--- config.mk ---
export PLATFORM = ihp-sg13g2
export DESIGN_NAME = unibus_arb
export DESIGN_NICKNAME = d
export VERILOG_FILES = /design/src/rtl/unibus_pkg.sv /design/src/rtl/unibus_prio_sel.sv /design/src/rtl/unibus_arb.sv
export SDC_FILE = /design/constraint.sdc
export NUM_CORES = 1
export LEC_CHECK = 0
export ABC_AREA = 1
export ABC_CLOCK_PERIOD_IN_PS = 1400
export BUFFER_PORTS_ARGS = -buffer_cell sg13g2_buf_2
export CORE_AREA = 22 22 96 99
export DETAILED_ROUTE_END_ITERATION = 6
export DIE_AREA = 0 0 118 121
export GPL_ROUTABILITY_DRIVEN = 0
export HOLD_SLACK_MARGIN = 0.15
export PLACE_DENSITY = 0.77
export SYNTH_ARGS = -nofsm -noshare
export SYNTH_HDL_FRONTEND = slang
export SYNTH_HIERARCHICAL = 1
export SYNTH_SLANG_ARGS = --single-unit
--- constraint.sdc ---
create_clock -name clk -period 1.4 [get_ports clk]
set_clock_uncertainty 0.15 [all_clocks]
set_input_delay 0.07 -clock clk [delete_from_list [all_inputs] [get_ports clk]]
set_output_delay 0.07 -clock clk [all_outputs]
set_load 0.02 [all_outputs]
--- src/rtl/unibus_pkg.sv ---
// Shared Unibus arbitration types: FSM states, grant-select codes and request helpers.
package unibus_pkg;

  typedef enum logic [2:0] {
    IDLE,
    SETUP,
    GRANT,
    SACKED,
    MASTER
  } arb_state_t;

  // Select codes: BR levels use their own level number, NPR uses 0.
  localparam logic [2:0] SEL_NPR = 3'd0;
  localparam logic [2:0] SEL_BR4 = 3'd4;
  localparam logic [2:0] SEL_BR5 = 3'd5;
  localparam logic [2:0] SEL_BR6 = 3'd6;
  localparam logic [2:0] SEL_BR7 = 3'd7;

  function automatic logic req_live(input logic [2:0] sel,
                                    input logic [7:4] br,
                                    input logic       npr);
    if (sel == SEL_NPR)
      return npr;
    return br[{1'b1, sel[1:0]}];
  endfunction

  // One-hot BG vector (bit 0 = BG4) for a BR select code.
  function automatic logic [3:0] grant_vec(input logic [2:0] sel);
    return 4'b0001 << sel[1:0];
  endfunction

endpackage

--- src/rtl/unibus_prio_sel.sv ---
// Combinational Unibus request selector: NPR first, then highest BR above processor priority.
module unibus_prio_sel
  import unibus_pkg::*;
(
  input  logic [7:4] br,
  input  logic       npr,
  input  logic [2:0] cpu_prio,
  input  logic       cpu_br_ok,
  output logic       valid,
  output logic [2:0] sel
);

  always_comb begin
    valid = 1'b0;
    sel   = SEL_NPR;
    if (npr) begin
      valid = 1'b1;
      sel   = SEL_NPR;
    end else if (cpu_br_ok) begin
      // Ascending scan: the last hit is the highest eligible level.
      for (int unsigned l = 4; l <= 7; l++) begin
        if (br[l] && (3'(l) > cpu_prio)) begin
          valid = 1'b1;
          sel   = 3'(l);
        end
      end
    end
  end

endmodule

--- src/rtl/unibus_arb.sv ---
// Unibus bus-grant arbiter: selects BR/NPR winner, drives BG/NPG and tracks SACK/BBSY.
module unibus_arb
  import unibus_pkg::*;
#(
  parameter int unsigned BG_SETUP = 2,
  parameter int unsigned TIMEOUT  = 1023
) (
  input  logic       clk,
  input  logic       reset,
  input  logic       bus_init,
  input  logic [7:4] bus_br,
  input  logic       bus_npr,
  input  logic       bus_sack,
  input  logic       bus_bbsy,
  input  logic [7:5] cpu_prio,
  input  logic       cpu_br_ok,
  output logic [7:4] bus_bg_out,
  output logic       bus_npg_out,
  output logic       cpu_hold,
  output logic       grant_timeout
);

  localparam int unsigned SETUP_CYC  = (BG_SETUP == 0) ? 1 : BG_SETUP;
  localparam int unsigned SETUP_LAST = SETUP_CYC - 1;
  localparam int unsigned CNT_MAX    = (TIMEOUT > SETUP_LAST) ? TIMEOUT : SETUP_LAST;
  localparam int unsigned CW         = (CNT_MAX < 1) ? 1 : $clog2(CNT_MAX + 1);

  arb_state_t state, state_nxt;
  logic [2:0]    sel, sel_nxt;
  logic [CW-1:0] cnt, cnt_nxt, cnt_inc;
  logic [3:0]    bg_nxt;
  logic          npg_nxt, hold_nxt, tmo_nxt;
  logic          win_valid;
  logic [2:0]    win_sel;
  logic          live;

  unibus_prio_sel u_sel (
    .br        (bus_br),
    .npr       (bus_npr),
    .cpu_prio  (cpu_prio),
    .cpu_br_ok (cpu_br_ok),
    .valid     (win_valid),
    .sel       (win_sel)
  );

  assign live    = req_live(sel, bus_br, bus_npr);
  assign cnt_inc = (cnt == CW'(CNT_MAX)) ? cnt : cnt + 1'b1;

  always_comb begin
    state_nxt = state;
    sel_nxt   = sel;
    cnt_nxt   = cnt;
    bg_nxt    = '0;
    npg_nxt   = 1'b0;
    hold_nxt  = cpu_hold;
    tmo_nxt   = 1'b0;
    unique case (state)
      IDLE: begin
        hold_nxt = 1'b0;
        if (!bus_sack && win_valid) begin
          state_nxt = SETUP;
          sel_nxt   = win_sel;
          cnt_nxt   = '0;
          hold_nxt  = 1'b1;
        end
      end
      SETUP: begin
        if (!live) begin
          state_nxt = IDLE;
          hold_nxt  = 1'b0;
        end else if (cnt == CW'(SETUP_LAST)) begin
          // Grant register loads on the same edge the state enters GRANT.
          state_nxt = GRANT;
          cnt_nxt   = '0;
          if (sel == SEL_NPR) npg_nxt = 1'b1;
          else                bg_nxt  = grant_vec(sel);
        end else begin
          cnt_nxt = cnt_inc;
        end
      end
      GRANT: begin
        if (bus_sack) begin
          state_nxt = SACKED;
        end else if (!live) begin
          state_nxt = IDLE;
          hold_nxt  = 1'b0;
        end else if (cnt == CW'(TIMEOUT)) begin
          state_nxt = IDLE;
          hold_nxt  = 1'b0;
          tmo_nxt   = 1'b1;
        end else begin
          cnt_nxt = cnt_inc;
          if (sel == SEL_NPR) npg_nxt = 1'b1;
          else                bg_nxt  = grant_vec(sel);
        end
      end
      SACKED: begin
        if (bus_bbsy) begin
          state_nxt = MASTER;
        end else if (!bus_sack) begin
          state_nxt = IDLE;
          hold_nxt  = 1'b0;
        end
      end
      MASTER: begin
        if (!bus_bbsy && !bus_sack) begin
          state_nxt = IDLE;
          hold_nxt  = 1'b0;
        end
      end
      default: begin
        state_nxt = IDLE;
        hold_nxt  = 1'b0;
      end
    endcase
  end

  always_ff @(posedge clk or negedge reset) begin
    if (!reset) begin
      state         <= IDLE;
      sel           <= SEL_NPR;
      cnt           <= '0;
      bus_bg_out    <= '0;
      bus_npg_out   <= 1'b0;
      cpu_hold      <= 1'b0;
      grant_timeout <= 1'b0;
    end else if (bus_init) begin
      state         <= IDLE;
      sel           <= SEL_NPR;
      cnt           <= '0;
      bus_bg_out    <= '0;
      bus_npg_out   <= 1'b0;
      cpu_hold      <= 1'b0;
      grant_timeout <= 1'b0;
    end else begin
      state         <= state_nxt;
      sel           <= sel_nxt;
      cnt           <= cnt_nxt;
      bus_bg_out    <= bg_nxt;
      bus_npg_out   <= npg_nxt;
      cpu_hold      <= hold_nxt;
      grant_timeout <= tmo_nxt;
    end
  end

endmodule

==> run metrics, run 1 <==
outcome=complete, but fails checks; failing checks=negative setup slack; unrepaired setup endpoints after global routing=yes; Cell variety after synth=25; GRT Overall Usage=under 10%; Comb power frac=around 40%; wire per inst=about 19 um; Post-route DRC=0; worst path cell trace=inv_2 -> nor3_2 -> nand3_1 -> nor3_2 -> nand3_1 -> buf_2 -> buf_1 -> a22oi_1 -> buf_2 -> nor3_2; Slew @ Worst Pin=0.283 ns; first-pass GRT wire length=9000 um; Site Rows=20; WL final=roughly 5700 um; Initial DRC Count=81; Tmin final=about 1.4 ns; Die Ht=121 um; P_leak=135 nW; Mapped Nets=226; input/output buffers=20; crit-path max cell delay=0.20 ns; via/cell ratio=5.36; CTS tree=built; DP HPWL=about 4100 um; cell family with most CP delay=simple AND/OR/NAND/NOR gates; share of power burned in registers=47.6%; Via Count=1,575; Final Hold Vio Count=0; final core occ=68.5%; stages on the worst setup path=10; maxcap violations=0; PnR worst setup slack=-0.0263 ns; share of cells above drive strength 1=a little under a third; Critical Path RT=1.32 ns; die area=14,300 um^2; Clk pin slew, worst setup/hold paths=approximately 0.05 ns; Placed Instances=261; P_sw=about 0.55 mW; n_taps=0; critical setup path kind=reg -> reg; crit path max fanout=5; GRT overflow=0; largest net degree at the start of global routing=9; cell repeated most along the worst path=nor3_2; P_int=between 1.5 and 2 mW; number of global-route vias before repair=1,564; initial antenna violation count=0; core area=about 5600 um^2; DRT Pass-1 Iters=4; ANT cells=0; fin crit share=102%; Crit path buffers/inverters=4; TritonCTS buffer count=5; relative slew slack=88.7%; Worst-Skew Late Latency=0.19 ns; Setup violations, final=11; Critical Path AT=1.35 ns; Sw Share=26.5%; final hold slack=0.162 ns; htree depth=2; Mapped Cells=212; Hold Crit Class=reg -> reg; I/O pin total=21; total clock sinks=23; Layout fillers=285; root buffer cell=buf_4; Synth-to-Final Area Change=36.3%; Mean Syn Cell Area=13.3 um^2; CP Launch Type=register; Max Clk Rate=701 MHz; Nets=309; IR drop worst, VDD=about 5.7 mV; Pins Over Slew Limit=0; initial core utilization=about half; Routed Antenna Nets=0; Power Density=545 nW/um^2; clock buffer depth=2; FF-to-FF setup slack=-0.03 ns; register bit total from synthesis=23; clock share of power=13.3%; most frequent cells in the layout=nand2_2, buf_1, nand2_1; Ys Warns=4; most common cell after layout, fill and taps aside=nand2_2; worst r2r path cells=10; sequential area share after synthesis=40.1%; R2R Path Start=cnt[2]; chip width=118 um; synthesized cell area=roughly 2800 um^2; FF-to-FF End=bus_bg_out[7]; Slowest-stage cell, CP=dfrbpq_1; CP endpoint=bus_bg_out[7]; Critical Path End Type=register; non-filler cells, final=294; CP startpoint=cnt[2]; max-fanout violation count=0
Yosys cell counts, drive strengths merged:
master	n	area share (%)
a21o	1	0.45
nor2	19	5.0
nor2b	10	3.4
nand3	10	3.2
inv	26	5.6
o21ai	7	2.3
nand4	1	0.39
dfrbpq	23	40
a21oi	17	5.7
nor4	3	1.2
buf	2	1.4
nand2b	5	1.6
nand3b	1	0.45
nand2	66	21
a22oi	1	0.39
xnor2	5	2.6
nor3	15	5.4
final cells by class:
cell class	count	area, um^2	area share (%)
multi-input cells	161	1560	40.8
flip-flops and latches	23	1140	29.7
repair buffers	78	893	23.3
inverters	26	160	4.17
clock buffers	5	72.6	1.89
clock inverters	1	5.44	0.142
logic make-up (layout without fill, tap and decap cells):
kind of cell	after synthesis	count (layout)	synth area share, %
xor+xnor	5	5	2.58
simple gates	130	130	41.6
flops	23	23	40.1
buf+inv	28	110	6.91
compound gates	26	26	8.78
stage by stage:
stage               instance area, um^2  setup WS, ns   TNS, ns  power (mW)
detailed placement                 3260      -0.00433  -0.00454        1.65
global placement                   3260      -0.00291  -0.00646        1.64
floorplan                          2810       -0.0600    -0.562        1.38
finish                             3830       -0.0263    -0.141        2.09
global route                       3830        -0.153     -2.04        2.18
CTS                                3680      -0.00541   -0.0107        2.03
how the worst min path moves through the flow:
stage                         from          end  slack, ns  depth (start not counted)
after global placement    bus_init  bus_npg_out       0.11                          2
after global routing      cpu_hold     cpu_hold       0.18                          2
after floorplan           bus_init  bus_npg_out      -0.02                          1
after detailed placement  bus_init  bus_npg_out       0.11                          2
after CTS                 bus_init     state[2]       0.16                          6
final                     cpu_hold     cpu_hold       0.16                          2
registers in the layout, indices dropped and copies added (netlist names):
| register | count |
|---|---|
| bus_bg_out | 4 |
| cnt | 10 |
| state | 3 |
| sel | 3 |
| cpu_hold | 1 |
| grant_timeout | 1 |
| bus_npg_out | 1 |
routing by layer:
layer | track usage [%] | routed length (um) | up-vias
Metal1 | - | - | 860
Metal2 | 15.6 | 3280 | 677
Metal3 | 7.95 | 2160 | 38
Metal4 | 0.278 | 227 | 0
Metal5 | 0 | 0 | -
power groups by stage:
stage                     Sequential (mW)  Clock (mW)  Combinational (mW)
after floorplan                      1.02           0               0.356
after global placement               1.01           0               0.637
after detailed placement             1.00           0               0.647
after CTS                           0.993       0.288               0.752
after global routing                0.998       0.310               0.871
final                               0.994       0.277               0.816
repair_timing:
action | 4_1_cts | 5_1_grt
pin swaps | 0 | 2
gates cloned | 0 | 0
setup buffers | 4 | 6
endpoints found under the hold margin | 21 | 0
hold buffers | 17 | 0
setup endpoints to repair | 8 | 18
gates resized for setup | 5 | 20
worst min-delay path: stages (launching register included):
cell and delay, ns:
dfrbpq_1 0.19, nor2_1 0.06, nor2_1 0.04
No activity file was read; power rests on OpenSTA's default activity.
==> run 2, diff against run 1 <==
--- a/config.mk
+++ b/config.mk
@@ -13,7 +13,7 @@
 export DIE_AREA = 0 0 118 121
 export GPL_ROUTABILITY_DRIVEN = 0
 export HOLD_SLACK_MARGIN = 0.15
-export PLACE_DENSITY = 0.77
+export PLACE_DENSITY_LB_ADDON = 0.3
 export SYNTH_ARGS = -nofsm -noshare
 export SYNTH_HDL_FRONTEND = slang
 export SYNTH_HIERARCHICAL = 1
==> run metrics, run 2 (same netlist as run 1, synthesis figures left out) <==
outcome=complete, but fails checks; failing checks=negative setup slack; n_taps=0 (unchanged); DP HPWL=4030 um (-0.59%); Largest Register=cnt; Synth-to-Final Area Change=29.9%; Power Density=548 nW/um^2 (+0.60%); Critical Path RT=1.33 ns (about the same); via/cell ratio=5.35 (-0.12%); core area=5590 um^2 (unchanged); Setup violations, final=9 (-2); Power Total=2.00 mW (-4.1%); critical setup path kind=reg -> reg; Initial DRC Count=90 (+11%); relative slew slack=88.8% (+0.12 points); Max Clk Rate=690 MHz (-1.7%); ANT cells=0 (unchanged); Nets=306 (-0.97%); final core occ=65.3% (-3.2 points); wire per inst=19.1 um (-0.86%); CTS tree=built; WL final=5560 um (-1.9%); number of global-route vias before repair=1,591 (+1.7%); Largest register FFs=10 (unchanged); IR drop worst, VDD=6.83 mV (+20%); clock buffer depth=2 (unchanged); Largest regs=cnt (10), bus_bg_out (4); crit path max fanout=6 (+1); Routed Antenna Nets=0 (unchanged); Metal4 WL post-DR=157 um (-31%); first-pass GRT wire length=8940 um (-0.64%); PnR worst setup slack=-0.0502 ns (-0.0240 ns); most common cell after layout, fill and taps aside=buf_1; Max Used Layer=Metal4; Post-route DRC=0 (unchanged); share of cells above drive strength 1=28.9% (-2.4 points); chip width=118 um (unchanged); maxcap violations=0 (unchanged); Via Count=1,557 (-1.1%); DRT Pass-1 Iters=4 (unchanged); P_leak=141 nW (+4.2%); fin crit share=104% (+1.7 points); Worst-Skew Late Latency=0.19 ns (about the same); GRT Overall Usage=5.60% (-0.073 points); GRT overflow=0 (unchanged); Fin Setup TNS=-0.370 ns (-0.229 ns); Critical Path AT=1.38 ns (+0.03 ns); Layout fillers=307 (+7.7%); total clock sinks=23 (unchanged); Critical Path End Type=register; input/output buffers=20 (unchanged); Pins Over Slew Limit=0 (unchanged); largest net degree at the start of global routing=9 (unchanged); Die Ht=121 um (unchanged); root buffer cell=buf_4; WL Metal3=2020 um (-6.3%); Metal2 Wirelength=3380 um (+3.1%); unrepaired setup endpoints after global routing=yes; CP Launch Type=register; Final Hold Vio Count=0 (unchanged); Site Rows=20 (unchanged); die area=14,300 um^2 (unchanged); Hold Crit Class=in -> reg; TritonCTS buffer count=5 (unchanged); I/O pin total=21 (unchanged); Slew @ Worst Pin=0.280 ns (-0.00307 ns); htree depth=2 (unchanged); initial antenna violation count=0 (unchanged); initial core utilization=50.3% (unchanged); Clk pin slew, worst setup/hold paths=0.04 ns (about the same); Tmin final=1.45 ns (+0.0240 ns); most frequent cells in the layout=buf_1, nand2_1, nand2_2; max-fanout violation count=0 (unchanged)
==> run 2: per-stage QoR <==
step	instance area [um^2]	cells	hold WS, ns	worst slack, ns
after detailed placement	3230	261	0.112	-0.0154
final	3650	291	0.115	-0.0502
after global routing	3650	291	0.172	-0.150
after floorplan	2810	212	-0.0213	-0.0600
after CTS	3620	288	0.154	-0.0198
after global placement	3230	261	0.118	-0.0315
==> run 2: final timing paths <==
kind,start,to,slack (ns),cells past startpoint
setup / recovery,cnt[1],cnt[4],-0.05,11
hold / removal,bus_br[5],sel[0],0.11,7
setup reg to reg,cnt[1],cnt[4],-0.05,11
hold reg to reg,cpu_hold,cpu_hold,0.16,2
max in group asynchronous,reset,cnt[6],0.46,3
min in group asynchronous,reset,state[0],0.32,2
==> run 2: layer usage <==
metal,up-vias,global-route usage (%)
Metal5,-,0
Metal4,0,0
Metal3,32,7.50
Metal2,666,16.2
Metal1,859,-
==> run 2: repair_timing <==
item                                    in CTS  in global routing
endpoints found under the hold margin       20                  0
hold buffers                                13                  0
endpoints found under the setup margin       7                 19
setup buffers                                8                  6
gates resized for setup                      6                 10
pin swaps                                    1                  4
==> run 2: final cells by class <==
class | count | area (um^2) | area share [%]
multi-input cells | 161 | 1510 | 41.4
flip-flops and latches | 23 | 1140 | 31.2
repair buffers | 75 | 760 | 20.8
inverters | 26 | 163 | 4.47
clock buffers | 5 | 72.6 | 1.99
clock inverters | 1 | 5.44 | 0.149
==> run 2: report_power, final <==
part | internal, mW | switching [mW]
Combinational | 0.345 | 0.378
Sequential | 0.976 | 0.0262
Clock | 0.134 | 0.142
Total | 1.45 | 0.546
==> run 2: critical path, stage by stage, from the launching register on <==
cell and delay (ns):
dfrbpq_2 0.19, nand2_2 0.06, nor3_2 0.08, nand3_1 0.12
nor3_2 0.10, nand3_1 0.13, o21ai_1 0.19, buf_8 0.13
inv_8 0.04, buf_16 0.07, nand2_2 0.03, nand2_2 0.03
==> run 3, diff against run 2 <==
--- a/config.mk
+++ b/config.mk
@@ -8,9 +8,9 @@
 export ABC_AREA = 1
 export ABC_CLOCK_PERIOD_IN_PS = 1400
 export BUFFER_PORTS_ARGS = -buffer_cell sg13g2_buf_2
-export CORE_AREA = 22 22 96 99
+export CORE_AREA = 20 20 94 97
 export DETAILED_ROUTE_END_ITERATION = 6
-export DIE_AREA = 0 0 118 121
+export DIE_AREA = 0 0 114 117
 export GPL_ROUTABILITY_DRIVEN = 0
 export HOLD_SLACK_MARGIN = 0.15
 export PLACE_DENSITY_LB_ADDON = 0.3
==> run metrics, run 3 (same netlist as run 1, synthesis figures left out) <==
Tmin final=1.47 ns (+0.0158 ns); crit path max fanout=7 (+1); Setup violations, final=13 (+4); relative slew slack=90.1% (+1.2 points); Hold Crit Class=reg -> reg; Power Total=2.02 mW (+0.94%); Final Hold Vio Count=0 (unchanged); initial antenna violation count=0 (unchanged); design area=3710 um^2 (+1.5%); Critical Path AT=1.39 ns (about the same); P_leak=120 nW (-14%); Metal4 WL post-DR=61 um (-61%); number of global-route vias before repair=1,552 (-2.5%); GRT overflow=0 (unchanged); htree depth=2 (unchanged); cell repeated most along the worst path=nand2_2; ANT cells=0 (unchanged); Post-route DRC=0 (unchanged); Routed Antenna Nets=0 (unchanged); worst path cell trace=nand2_2 -> nor3_2 -> nand3_1 -> nor3_2 -> nand3_1 -> o21ai_1 -> buf_8 -> inv_8 -> buf_4 -> nand2_2 -> nand2_2; Via Count=1,521 (-2.3%); Metal2 Wirelength=3060 um (-9.3%); maxcap violations=0 (unchanged); Initial DRC Count=73 (-19%); Critical Path End Type=register; wire per inst=18.0 um (-5.9%); cell family with most CP delay=simple AND/OR/NAND/NOR gates; Largest register FFs=10 (unchanged); Slowest-stage cell, CP=dfrbpq_2; core area=5270 um^2 (-5.6%); Area after DPL=3250 um^2 (+0.62%); WL final=5210 um (-6.2%); DRT Pass-1 Iters=4 (unchanged); Die Ht=117 um (-3.3%); Nets=305 (-0.33%); DP HPWL=3960 um (-1.7%); WL Metal3=2090 um (+3.2%); IR drop worst, VDD=3.88 mV (-43%); Max Clk Rate=682 MHz (-1.1%); root buffer cell=buf_4; failing checks=negative setup slack; via/cell ratio=5.24 (-2.0%); Largest Register=cnt; Pins Over Slew Limit=0 (unchanged); Synth-to-Final Area Change=31.8%; share of cells above drive strength 1=30.7% (+1.8 points); Largest regs=cnt (10), bus_bg_out (4); first-pass GRT wire length=8630 um (-3.5%); outcome=complete, but fails checks; largest net degree at the start of global routing=9 (unchanged); pre-CTS WS=-0.0390 ns (-0.0235 ns); input/output buffers=20 (unchanged); Crit path buffers/inverters=3 (unchanged); Power Density=545 nW/um^2 (-0.54%); TritonCTS buffer count=5 (unchanged); CTS tree=built; PnR worst setup slack=-0.0660 ns (-0.0158 ns); Slew @ Worst Pin=0.249 ns (-0.0308 ns); Clk pin slew, worst setup/hold paths=0.04 ns (about the same); final hold slack=0.167 ns (+0.0517 ns); Fin Setup TNS=-0.485 ns (-0.115 ns); final core occ=70.2% (+4.9 points); chip width=114 um (-3.4%); max-fanout violation count=0 (unchanged); non-filler cells, final=290 (-0.34%); critical setup path kind=reg -> reg; most common cell after layout, fill and taps aside=buf_1; most frequent cells in the layout=buf_1, nand2_2, nand2_1; unrepaired setup endpoints after global routing=yes; Placed Instances=264 (+1.1%); crit-path max cell delay=0.19 ns (about the same); I/O pin total=21 (unchanged); Site Rows=19 (-5.0%); CP Launch Type=register; die area=13,300 um^2 (-6.6%); clock buffer depth=2 (unchanged); Critical Path RT=1.32 ns (about the same); Worst-Skew Late Latency=0.19 ns (about the same); fin crit share=105% (+1.1 points); GRT Overall Usage=5.64% (+0.036 points); total clock sinks=23 (unchanged); initial core utilization=53.3% (+3.0 points); n_taps=0 (unchanged)
[run 3: cell types whose count changed in the layout (fill, tap and decap cells not counted), moves of 2 or more]
cell / change
buf_2: -2
buf_4: +2
buf_1: -2
nor3_2: +5
dfrbpq_1: +2
nor3_1: -5
dfrbpq_2: -2
[run 3: layer usage]
| metal | global-route usage, % | share of wire, % |
|---|---|---|
| Metal5 | 0 | 0 |
| Metal4 | 0 | 1.2 |
| Metal2 | 14.7 | 59 |
| Metal3 | 8.49 | 40 |
[run 3: where the power goes]
group / switching [mW] / internal [mW]
Combinational: 0.376 / 0.377
Sequential: 0.0229 / 0.972
Clock: 0.138 / 0.134
[run 3: area by class of cell]
class | instances | area (um^2)
fillers | 275 | 1570
multi-input cells | 161 | 1550
flip-flops and latches | 23 | 1130
inverters | 26 | 160
repair buffers | 74 | 780
clock inverters | 1 | 5.44
clock buffers | 5 | 72.6
[run 3: path summary, 6_finish.rpt]
kind / startpoint / endpoint / slack (ns) / depth (start not counted)
min reg2reg: sel[1] / bus_bg_out[6] / 0.17 / 2
max in group asynchronous: reset / cnt[7] / 0.47 / 3
min in group asynchronous: reset / cpu_hold / 0.34 / 2
max: cnt[1] / cnt[4] / -0.07 / 11
min: sel[1] / bus_bg_out[6] / 0.17 / 2
max reg2reg: cnt[1] / cnt[4] / -0.07 / 11
[run 3: worst reg2reg max path: stages (launching register included)]
cell	delay (ns)
dfrbpq_2	0.19
nand2_2	0.06
nor3_2	0.10
nand3_1	0.13
nor3_2	0.13
nand3_1	0.14
o21ai_1	0.16
buf_8	0.13
inv_8	0.04
buf_4	0.07
nand2_2	0.03
nand2_2	0.04
[run 3: timing repair]
| item | 4_1_cts | 5_1_grt |
|---|---|---|
| endpoints found under the setup margin | 13 | 18 |
| gates resized for setup | 1 | 19 |
| setup buffers | 7 | 3 |
| hold buffers | 12 | 0 |
| pin swaps | 3 | 5 |
| endpoints found under the hold margin | 21 | 0 |
